$ cat src/rtl/prim_fifo_pkg.sv
// Shared pointer type and level arithmetic for the synchronous watermark FIFO.
package prim_fifo_pkg;

    localparam int PTR_IDX_MAX = 16;

    typedef struct packed {
        logic                   wrap;
        logic [PTR_IDX_MAX-1:0] idx;
    } fifo_ptr_t;

    // Index width; a single-entry FIFO still carries one (always zero) index bit.
    function automatic int ptrv_w(input int depth);
        return (depth > 1) ? $clog2(depth) : 1;
    endfunction

    function automatic int fifo_depth(input fifo_ptr_t wptr, input fifo_ptr_t rptr,
                                      input int depth);
        if ((wptr.wrap != rptr.wrap) && (wptr.idx == rptr.idx)) begin
            return depth;
        end
        if (wptr.wrap == rptr.wrap) begin
            return int'(wptr.idx) - int'(rptr.idx);
        end
        return depth - int'(rptr.idx) + int'(wptr.idx);
    endfunction

endpackage

$ cat src/rtl/prim_fifo_ptr.sv
// FIFO pointer: index wraps Depth-1 -> 0 and toggles the wrap bit.
// Latency: registered, new value visible the cycle after inc_i/clr_i.
// Backpressure: none; the caller only pulses inc_i on an accepted handshake.
module prim_fifo_ptr
    import prim_fifo_pkg::*;
#(
    parameter int unsigned Depth = 8
) (
    input  logic      clk_i,
    input  logic      rst_ni,
    input  logic      clr_i,
    input  logic      inc_i,
    output fifo_ptr_t ptr_o
);

    localparam int PtrW = ptrv_w(Depth);

    logic            r_wrap;
    logic [PtrW-1:0] r_idx;

    always_ff @(posedge clk_i or negedge rst_ni) begin
        if (!rst_ni) begin
            r_wrap <= 1'b0;
            r_idx  <= '0;
        end else if (clr_i) begin
            r_wrap <= 1'b0;
            r_idx  <= '0;
        end else if (inc_i) begin
            if (r_idx == PtrW'(Depth - 1)) begin
                r_idx  <= '0;
                r_wrap <= ~r_wrap;
            end else begin
                r_idx <= r_idx + 1'b1;
            end
        end
    end

    assign ptr_o.wrap = r_wrap;
    assign ptr_o.idx  = PTR_IDX_MAX'(r_idx);

endmodule

$ cat src/rtl/prim_fifo_sync_wm.sv
// Sync FIFO with runtime almost-full/empty thresholds and a clearable high watermark.
// Latency: zero-cycle read of the head entry; with Pass=1 an empty FIFO forwards wdata_i.
// Backpressure: wready_o is purely ~full. Optional sticky err_o via PRIM_FIFO_SYNC_WM_ERR_EN.
module prim_fifo_sync_wm
    import prim_fifo_pkg::*;
#(
    parameter int unsigned Width             = 16,
    parameter int unsigned Depth             = 8,
    parameter bit          Pass              = 1'b1,
    parameter bit          OutputZeroIfEmpty = 1'b1,
    localparam int         DepthW            = $clog2(Depth + 1)
) (
    input  logic              clk_i,
    input  logic              rst_ni,
    input  logic              clr_i,
    input  logic              wvalid_i,
    output logic              wready_o,
    input  logic [Width-1:0]  wdata_i,
    output logic              rvalid_o,
    input  logic              rready_i,
    output logic [Width-1:0]  rdata_o,
    output logic [DepthW-1:0] depth_o,
    input  logic [DepthW-1:0] af_thresh_i,
    input  logic [DepthW-1:0] ae_thresh_i,
    output logic              almost_full_o,
    output logic              almost_empty_o,
    input  logic              wm_clr_i,
    output logic [DepthW-1:0] wm_o,
    output logic              err_o
);

    localparam int PtrW = ptrv_w(Depth);

    if (Depth < 1) begin : g_depth_chk
        $error("prim_fifo_sync_wm: Depth must be at least 1");
    end

    fifo_ptr_t         w_wptr;
    fifo_ptr_t         w_rptr;
    logic              w_full;
    logic              w_empty;
    logic              w_wr_en;
    logic              w_rd_en;
    logic [PtrW-1:0]   w_widx;
    logic [PtrW-1:0]   w_ridx;
    logic [Width-1:0]  w_head;
    logic [Width-1:0]  w_rdata_raw;
    logic [DepthW-1:0] w_depth_next;
    logic [DepthW-1:0] r_wm;
    logic [Width-1:0]  r_mem [Depth];

    prim_fifo_ptr #(.Depth(Depth)) u_wptr (
        .clk_i  (clk_i),
        .rst_ni (rst_ni),
        .clr_i  (clr_i),
        .inc_i  (w_wr_en),
        .ptr_o  (w_wptr)
    );

    prim_fifo_ptr #(.Depth(Depth)) u_rptr (
        .clk_i  (clk_i),
        .rst_ni (rst_ni),
        .clr_i  (clr_i),
        .inc_i  (w_rd_en),
        .ptr_o  (w_rptr)
    );

    assign w_full   = (w_wptr.idx == w_rptr.idx) && (w_wptr.wrap != w_rptr.wrap);
    assign w_empty  = (w_wptr == w_rptr);
    assign w_widx   = w_wptr.idx[PtrW-1:0];
    assign w_ridx   = w_rptr.idx[PtrW-1:0];

    assign wready_o = ~w_full;
    assign rvalid_o = ~w_empty | (Pass & wvalid_i);
    assign w_wr_en  = wvalid_i & ~w_full;
    assign w_rd_en  = rvalid_o & rready_i;

    always_ff @(posedge clk_i) begin
        if (w_wr_en && !clr_i) begin
            r_mem[w_widx] <= wdata_i;
        end
    end

    // When empty with Pass=1 the word being written is also the head.
    assign w_head      = r_mem[w_ridx];
    assign w_rdata_raw = (Pass && w_empty) ? wdata_i : w_head;
    assign rdata_o     = (OutputZeroIfEmpty && !rvalid_o) ? '0 : w_rdata_raw;

    assign depth_o        = DepthW'(fifo_depth(w_wptr, w_rptr, int'(Depth)));
    assign almost_full_o  = (depth_o >= af_thresh_i);
    assign almost_empty_o = (depth_o <= ae_thresh_i);

    assign w_depth_next = depth_o + DepthW'(w_wr_en) - DepthW'(w_rd_en);

    always_ff @(posedge clk_i or negedge rst_ni) begin
        if (!rst_ni) begin
            r_wm <= '0;
        end else if (clr_i || wm_clr_i) begin
            r_wm <= '0;
        end else if (w_depth_next > r_wm) begin
            r_wm <= w_depth_next;
        end
    end

    assign wm_o = r_wm;

`ifdef PRIM_FIFO_SYNC_WM_ERR_EN
    logic             r_err;
    logic             r_stall;
    logic [Width-1:0] r_wdata_q;
    logic             w_err_evt;

    // A stalled writer must hold its data; a reader must not pull from nothing.
    assign w_err_evt = (r_stall & wvalid_i & w_full & (wdata_i != r_wdata_q))
                     | (rready_i & ~rvalid_o & ~Pass)
                     | (depth_o > DepthW'(Depth));

    always_ff @(posedge clk_i or negedge rst_ni) begin
        if (!rst_ni) begin
            r_err     <= 1'b0;
            r_stall   <= 1'b0;
            r_wdata_q <= '0;
        end else begin
            r_stall   <= wvalid_i & w_full;
            r_wdata_q <= wdata_i;
            if (w_err_evt) begin
                r_err <= 1'b1;
            end
        end
    end

    assign err_o = r_err;
`else
    assign err_o = 1'b0;
`endif

endmodule

$ cat config.mk
export PLATFORM = asap7
export DESIGN_NAME = prim_fifo_sync_wm
export DESIGN_NICKNAME = d
export VERILOG_FILES = /design/src/rtl/prim_fifo_pkg.sv /design/src/rtl/prim_fifo_ptr.sv /design/src/rtl/prim_fifo_sync_wm.sv
export SDC_FILE = /design/constraint.sdc
export NUM_CORES = 1
export LEC_CHECK = 0
export ABC_AREA = 1
export BUFFER_PORTS_ARGS = -buffer_cell BUFx2_ASAP7_75t_R
export CAP_MARGIN = 20
export CORE_ASPECT_RATIO = 0.5
export CORE_UTILIZATION = 61
export CORNER = BC
export CTS_CLUSTER_SIZE = 25
export DETAILED_ROUTE_END_ITERATION = 8
export GPL_TIMING_DRIVEN = 0
export PLACE_DENSITY = 0.82
export REMOVE_ABC_BUFFERS = 1
export SLEW_MARGIN = 25
export SYNTH_ARGS = -nofsm -noshare
export SYNTH_HDL_FRONTEND = slang
export SYNTH_SLANG_ARGS = --single-unit
$ cat constraint.sdc
# times in ps, capacitances in fF
create_clock -name clk_i -period 420 [get_ports clk_i]
set_input_delay 84 -clock clk_i [delete_from_list [all_inputs] [get_ports clk_i]]
set_output_delay 84 -clock clk_i [all_outputs]
set_load 2 [all_outputs]
## Yosys cells after proc, flatten, opt, wreduce, memory -nomap -nowiden

Memories as Yosys holds them, arrays and structs flattened.
Cells that the tools add are included.

| storage, ports and cells | value |
|---|---|
| memories kept | 1 |
| logic and storage cells | 65 |
| output and inout port bits | 29 |
| RAM bits | 128 |
| input port bits | 30 |
| register bits | 12 |

Memories:

| name | depth | width | rd ports | clocked after memory_dff | write ports | line | RTL |
|---|---|---|---|---|---|---|---|
| r_mem | 8 | 16 | 1 | 0 | 1 | prim_fifo_sync_wm.sv:50 | `logic [Width-1:0] r_mem [Depth];` |

| operators by class | value |
|---|---|
| reduce and logical (&&, ||, !) cells | 11 |
| eq/ne operators | 6 |
| bitwise operators | 7 |
| add/sub/neg operators | 7 |
| $lt $le $gt $ge | 3 |
| muxes and demuxes | 25 |

Operator list:

| kind | number |
|---|---|
| two-way mux 16 bit | 2 |
| two-way mux 4 bit | 6 |
| two-way mux 3 bit | 6 |
| two-way mux 1 bit | 11 |
| nonzero test 2 bit | 5 |
| adder 3 x 1 -> 3 bit (second input constant) | 2 |
| == test 3 bit (second input constant) | 2 |
| adder 4 x 1 -> 4 bit | 1 |
| adder 4 bit | 1 |
| == test 4 bit | 1 |
| >= comparator 4 bit | 1 |
| > comparator 4 bit | 1 |
| less-or-equal comparator 4 bit | 1 |
| NOT 1 bit | 4 |
| AND reduction 2 bit | 2 |
| subtractor 3 x 3 -> 4 bit | 1 |
| subtractor 4 x 1 -> 4 bit | 1 |
| subtractor 4 x 3 -> 4 bit (first input constant) | 1 |
| == test 3 bit | 1 |
| bitwise AND 1 bit | 2 |
| logical AND 1 bit | 2 |
| == test 1 bit | 1 |
| logical NOT 1 bit | 1 |
| logical OR 1 bit | 1 |
| 2 further kinds | 2 |

## Longest topological paths before layout

| depth | value |
|---|---|
| depth in word-level cells | 11 |
| depth in mapped cells | 17 |
| gate-level depth less buffers | 16 |

## By module

A second synthesis with hierarchy kept.

| unflattened totals | value |
|---|---|
| cells, all modules | 938 |
| area, all modules | 115.882 µm² |

By module, submodules not included:

| module | area an instance (µm²) | sequential area each (µm²) | cells each | instances |
|---|---|---|---|---|
| prim_fifo_sync_wm | 105.997 | 38.841 | 848 | 1 |
| prim_fifo_ptr | 4.943 | 1.516 | 45 | 2 |

## Worst setup path before layout

OpenSTA, ideal clock, no wires.

| timing path | value |
|---|---|
| path kind | flip-flop to flip-flop |
| from | register u_rptr.r_idx[0] |
| to | register r_wm[0], in the netlist wm_o[0] |
| slack | -2.5 ps |
| period minus slack after synthesis | 422.5 ps |
| arrival time | 407.5 ps |
| data required time | 405.0 ps |
| path buffers | 3 |
| library setup time | 15.0 ps |
| stages on the path, launching flop included | 15 |
| path through | DFFASRHQNx1 -> BUFx6f -> BUFx2 -> BUFx2 -> NOR2x1 -> FAx1 -> FAx1 -> FAx1 -> XNOR2x2 -> XOR2x2 -> INVx1 -> AO21x1 -> INVx1 -> NAND3x1 -> NAND2x1 |

| between the ends | value |
|---|---|
| elaborated cells on any way between the ends | 22 |
| those cells by class | add/sub: 5; order compare: 1; eq/ne: 2; mux: 7; bitwise: 5; reduce/logical: 2 |

RTL lines:

| what | line | RTL |
|---|---|---|
| from (decl) | prim_fifo_ptr.sv:19 | `logic [PtrW-1:0] r_idx;` |
| from (signal assigned) | prim_fifo_ptr.sv:33 | `r_idx <= r_idx + 1'b1;` |
| subtractor 4 x 3 -> 4 bit, or another cell as far along | prim_fifo_pkg.sv:24 | `return depth - int'(rptr.idx) + int'(wptr.idx);` |
| adder 4 bit, or another cell as far along | prim_fifo_pkg.sv:24 |  |
| two-way mux 4 bit or two-way mux 1 bit (tied branches) | prim_fifo_pkg.sv:24, prim_fifo_pkg.sv:18 |  |
| two-way mux 4 bit (*) | prim_fifo_pkg.sv:21 | `if (wptr.wrap == rptr.wrap) begin` |
| net depth_o[1] | prim_fifo_sync_wm.sv:22 | `output logic [DepthW-1:0] depth_o,` |
| adder 4 x 1 -> 4 bit (*) | prim_fifo_sync_wm.sv:93 | `assign w_depth_next = depth_o + DepthW'(w_wr_en) - DepthW'(w_rd_en);` |
| subtractor 4 x 1 -> 4 bit (*) | prim_fifo_sync_wm.sv:93 |  |
| > comparator 4 bit (*) | prim_fifo_sync_wm.sv:100 | `end else if (w_depth_next > r_wm) begin` |
| nonzero test 2 bit (no source line) (*) | - |  |
| to (signal assigned) | prim_fifo_sync_wm.sv:101 | `r_wm <= w_depth_next;` |
| to (decl) | prim_fifo_sync_wm.sv:49 | `logic [DepthW-1:0] r_wm;` |

The timed path passes the listed nets; every way through them passes the cells marked *. The select of a mux whose other input is x is not followed.
A chain may end at the register's enable or synchronous reset.

## Worst setup path in the final report

| timing path | value |
|---|---|
| from | register u_rptr.r_idx[1] |
| to | output almost_full_o |

| between the ends | value |
|---|---|
| word-level cells in the longest chain between the ends | 7 |
| elaborated cells on any way between the ends | 11 |
| those cells by class | add/sub: 3; order compare: 1; eq/ne: 1; mux: 5; reduce/logical: 1 |

RTL lines:

| what | line | RTL |
|---|---|---|
| branches (longest 5 deep; another with subtractor 4 x 3 -> 4 bit) | - |  |
| two-way mux 4 bit (*) | prim_fifo_pkg.sv:21 |  |
| >= comparator 4 bit (*) | prim_fifo_sync_wm.sv:90 | `assign almost_full_o = (depth_o >= af_thresh_i);` |
| to (decl) | prim_fifo_sync_wm.sv:25 | `output logic almost_full_o,` |

Every way passes the cells marked *.

==> impl_metrics.yaml <==
power_and_ir_drop:
  p_int_mw: 1.33
  switching_share_pct: 30.3
  p_clk_share_pct: 31.1
  seq_power_share_pct: 38.5
  p_leak_nw: 71.1
  ir_drop_uv: 5950
  netSwitchingPower_uw: 575
  power_frac_comb_pct: 30.4
  powerDensity_nw_per_um2: 16600
grt:
  grt_overflow: 0
  grt_pass1_vias: 6489
  grtUsageTotal_pct: 10.8
  grt_pass1_wl_um: 3180
  grt_max_degree: 39
cells_and_area:
  multi_input_area_um2: 53.4
  diodes: 0
  final_area_um2: 114
  fin_nets: 892
  area_delta_synth_final_pct: 10.2
  fillers: 787
  drive_above_1_share_pct: 29.5
  seq_area_um2: 41.9
route:
  drt_wl_total_um: 2010
  final_antenna_net_count: 0
  vias_per_cell: 7.82
  drc_errors: 0
  wl_per_cell_um: 2.14
  num_vias: 7324
  drt_iter0_markers: 195
  drtPass1Iterations: 4
floorplan:
  dieArea_um2: 229
  die_w_um: 20.4
  core-area_um2: 164
  chipHeight_um: 11.2
  start_util_pct: 63.4
  ios: 59
  rows: 33
timing:
  maxSlewViolCount: 0
  slew_headroom_pct: 59.4
  finClkSkew_ps: 3.63
  max_freq_mhz: 2390
  setup_viol: 0
  rsz0062_at_grt: "true"
  worst_slew_pin_slew_ps: 130
  hold_ws_ps: 25.1
  hold_violations: 0
  final.min_clock_period_ps: 419
  min_period_over_period_pct: 99.7
cts:
  cts_buffers: 17
  clock_latency_ps: 61
  postCtsHoldBufs: 0
  clock-sinks: 140
  h-tree-depth: 4
  clkTransAtPathRegs_ps: 12
  clock_path_buffers: 2
  clock-root-buffer: "BUFx4"
  cts_tree: "done"
worst_setup_path:
  crit_type: "reg -> out"
  end_kind: "primary output"
  path_max_fanout: 35
  arrival_ps: 335
  worstPathRequired_ps: 336
  r2r_setup_slack_ps: 6
  worst_setup_path_start_kind: "register"
outcome:
  outcome: "complete, no violations"
logic_synthesis:
  yosysWarnings: 1
  ys_seq_area_share_pct: 40.4
  netlist_area_um2: 104
  synth.distinct_cells: 35
  syn_avg_cell_area_um2: 0.127
  synth.ff_latch_count: 140
  synth_cells: 817
place:
  dpl-instance-area_um2: 106
  dpl.hpwl_um: 1160
  port-buffer-count: 57
  gp_congestion: 0.566
hold_path:
  hold_class: "in -> async"
job:
  max-cap-violations: 0
==> kinds of logic after synthesis <==
logic type / count (synthesis) / synth area share, %
AO/OA/AOI/OAI: 337 / 31.7
buffers and inverters: 130 / 8.24
adder cells (fa/ha/maj): 7 / 1.17
other: 2 / 0.0844
XOR/XNOR: 11 / 1.70
AND/OR/NAND/NOR: 190 / 16.7
flip-flops: 140 / 40.4
==> through the flow <==
step / setup WS [ps] / setup TNS, ps / utilization (%) / instances / power (mW)
after global placement: -288 / -17828 / 63.9 / 885 / 1.30
after global routing: -10.1 / -22.2 / 69.8 / 937 / 1.95
after CTS: -5.37 / -5.37 / 69.3 / 932 / 1.90
final: 1.25 / 0 / 69.8 / 937 / 1.90
after floorplan: -133 / -4411 / - / 762 / 1.21
after detailed placement: -220 / -2273 / 64.6 / 890 / 1.32
==> Yosys cell counts, drive strengths merged <==
cell / count / area share, %
AND2: 5 / 0.48
AND3: 10 / 0.96
AND4: 1 / 0.098
AO21: 175 / 15
AO22: 2 / 0.25
AO221: 2 / 0.28
AO32: 9 / 1.0
AOI21: 16 / 1.8
BUF: 66 / 5.5
DFFASRHQN: 12 / 4.4
DFFHQN: 128 / 36
FA: 4 / 0.79
INV: 64 / 2.7
MAJ: 3 / 0.38
NAND2: 100 / 8.5
NAND3: 3 / 0.46
NOR2: 64 / 5.5
OA21: 109 / 11
OA211: 1 / 0.11
OA22: 1 / 0.14
OAI21: 17 / 1.9
OAI22: 5 / 0.70
OR3: 2 / 0.17
OR4: 5 / 0.56
TIEHI: 1 / 0.042
TIELO: 1 / 0.042
XNOR2: 6 / 0.93
XOR2: 5 / 0.77
==> state kept, by name, indices dropped and copies added, names as in the netlist <==
signal,flops
r_mem,128
u_rptr.r_idx,3
u_rptr.r_wrap,1
u_wptr.r_idx,3
u_wptr.r_wrap,1
wm_o,4
==> power by group through the flow <==
stage / clock network (mW) / registers [mW] / logic (mW)
6_report: 0.592 / 0.732 / 0.578
5_1_grt: 0.610 / 0.737 / 0.603
4_1_cts: 0.593 / 0.732 / 0.574
3_5_place_dp: 0 / 0.752 / 0.565
3_3_place_gp: 0 / 0.760 / 0.544
2_1_floorplan: 0 / 0.752 / 0.461
==> layer usage <==
metal	GRT usage (%)	wire [um]
M7	0	0
M6	0	0
M5	1.67	27
M4	2.96	257
M3	21.6	947
M2	26.5	774
==> worst max-delay path, stage by stage (launching register included) <==
cell and delay [ps]:
DFFASRHQNx1 57, INVx5 32, FAx1 23, INVx1 14, FAx1 33, BUFx3 20, INVx1 17, AO22x1 27
OAI22x1 9, MAJx2 19, BUFx2 14
==> what timing repair did <==
item | in CTS | in global routing
setup endpoints to repair | 26 | 18
setup buffers | 10 | 3
hold endpoints to repair | 0 | 0
gates resized for setup | 5 | 6
pin swaps | 2 | 0
==> placed cells by master (no fill, tap or decap), drive strengths merged, types with 2 or more instances in the layout <==
| cell | Yosys | final |
|---|---|---|
| TIEHI | 1 | 12 |
| NAND3 | 3 | 3 |
| AO221 | 2 | 2 |
| DFFHQN | 128 | 128 |
| AO32 | 9 | 9 |
| AO22 | 2 | 2 |
| AO21 | 175 | 175 |
| AND2 | 5 | 5 |
| CKINVDC | 0 | 3 |
| AND3 | 10 | 10 |
| MAJ | 3 | 3 |
| FA | 4 | 4 |
| OR4 | 5 | 5 |
| INV | 64 | 71 |
| NOR2 | 64 | 64 |
| AOI21 | 16 | 16 |
| NAND2 | 100 | 100 |
| OA21 | 109 | 109 |
| OAI22 | 5 | 5 |
| OR3 | 2 | 2 |
| DFFASRHQN | 12 | 12 |
| OAI21 | 17 | 17 |
| XNOR2 | 6 | 6 |
| BUF | 66 | 99 |
| XOR2 | 5 | 5 |
==> path summary, 6_finish.rpt <==
path,from,depth (start not counted),to
setup / recovery,u_rptr.r_idx[1]$_DFFE_PN0P_,10,almost_full_o
hold / removal,rst_ni,1,u_wptr.r_idx[0]$_DFFE_PN0P_
setup reg to reg,u_rptr.r_idx[1]$_DFFE_PN0P_,16,wm_o[1]$_DFFE_PN0P_
hold reg to reg,r_mem[6][10]$_DFFE_PP_,2,r_mem[6][10]$_DFFE_PP_
max in group asynchronous,rst_ni,1,u_rptr.r_wrap$_DFFE_PN0P_
min in group clk_i,wdata_i[6],2,r_mem[7][6]$_DFFE_PP_
==> area by class of cell <==
class                           count  share of cell area, %
Multi-Input combinational cell    545                   46.7
Sequential cell                   140                   36.7
Timing Repair Buffer               77                   6.04
Clock buffer                       22                   4.36
Inverter                           64                   2.59
Tap cell                           66                   1.68
Clock inverter                     10                   1.45
Tie cell                           13                  0.498
Power figures use the tool's default switching activity.
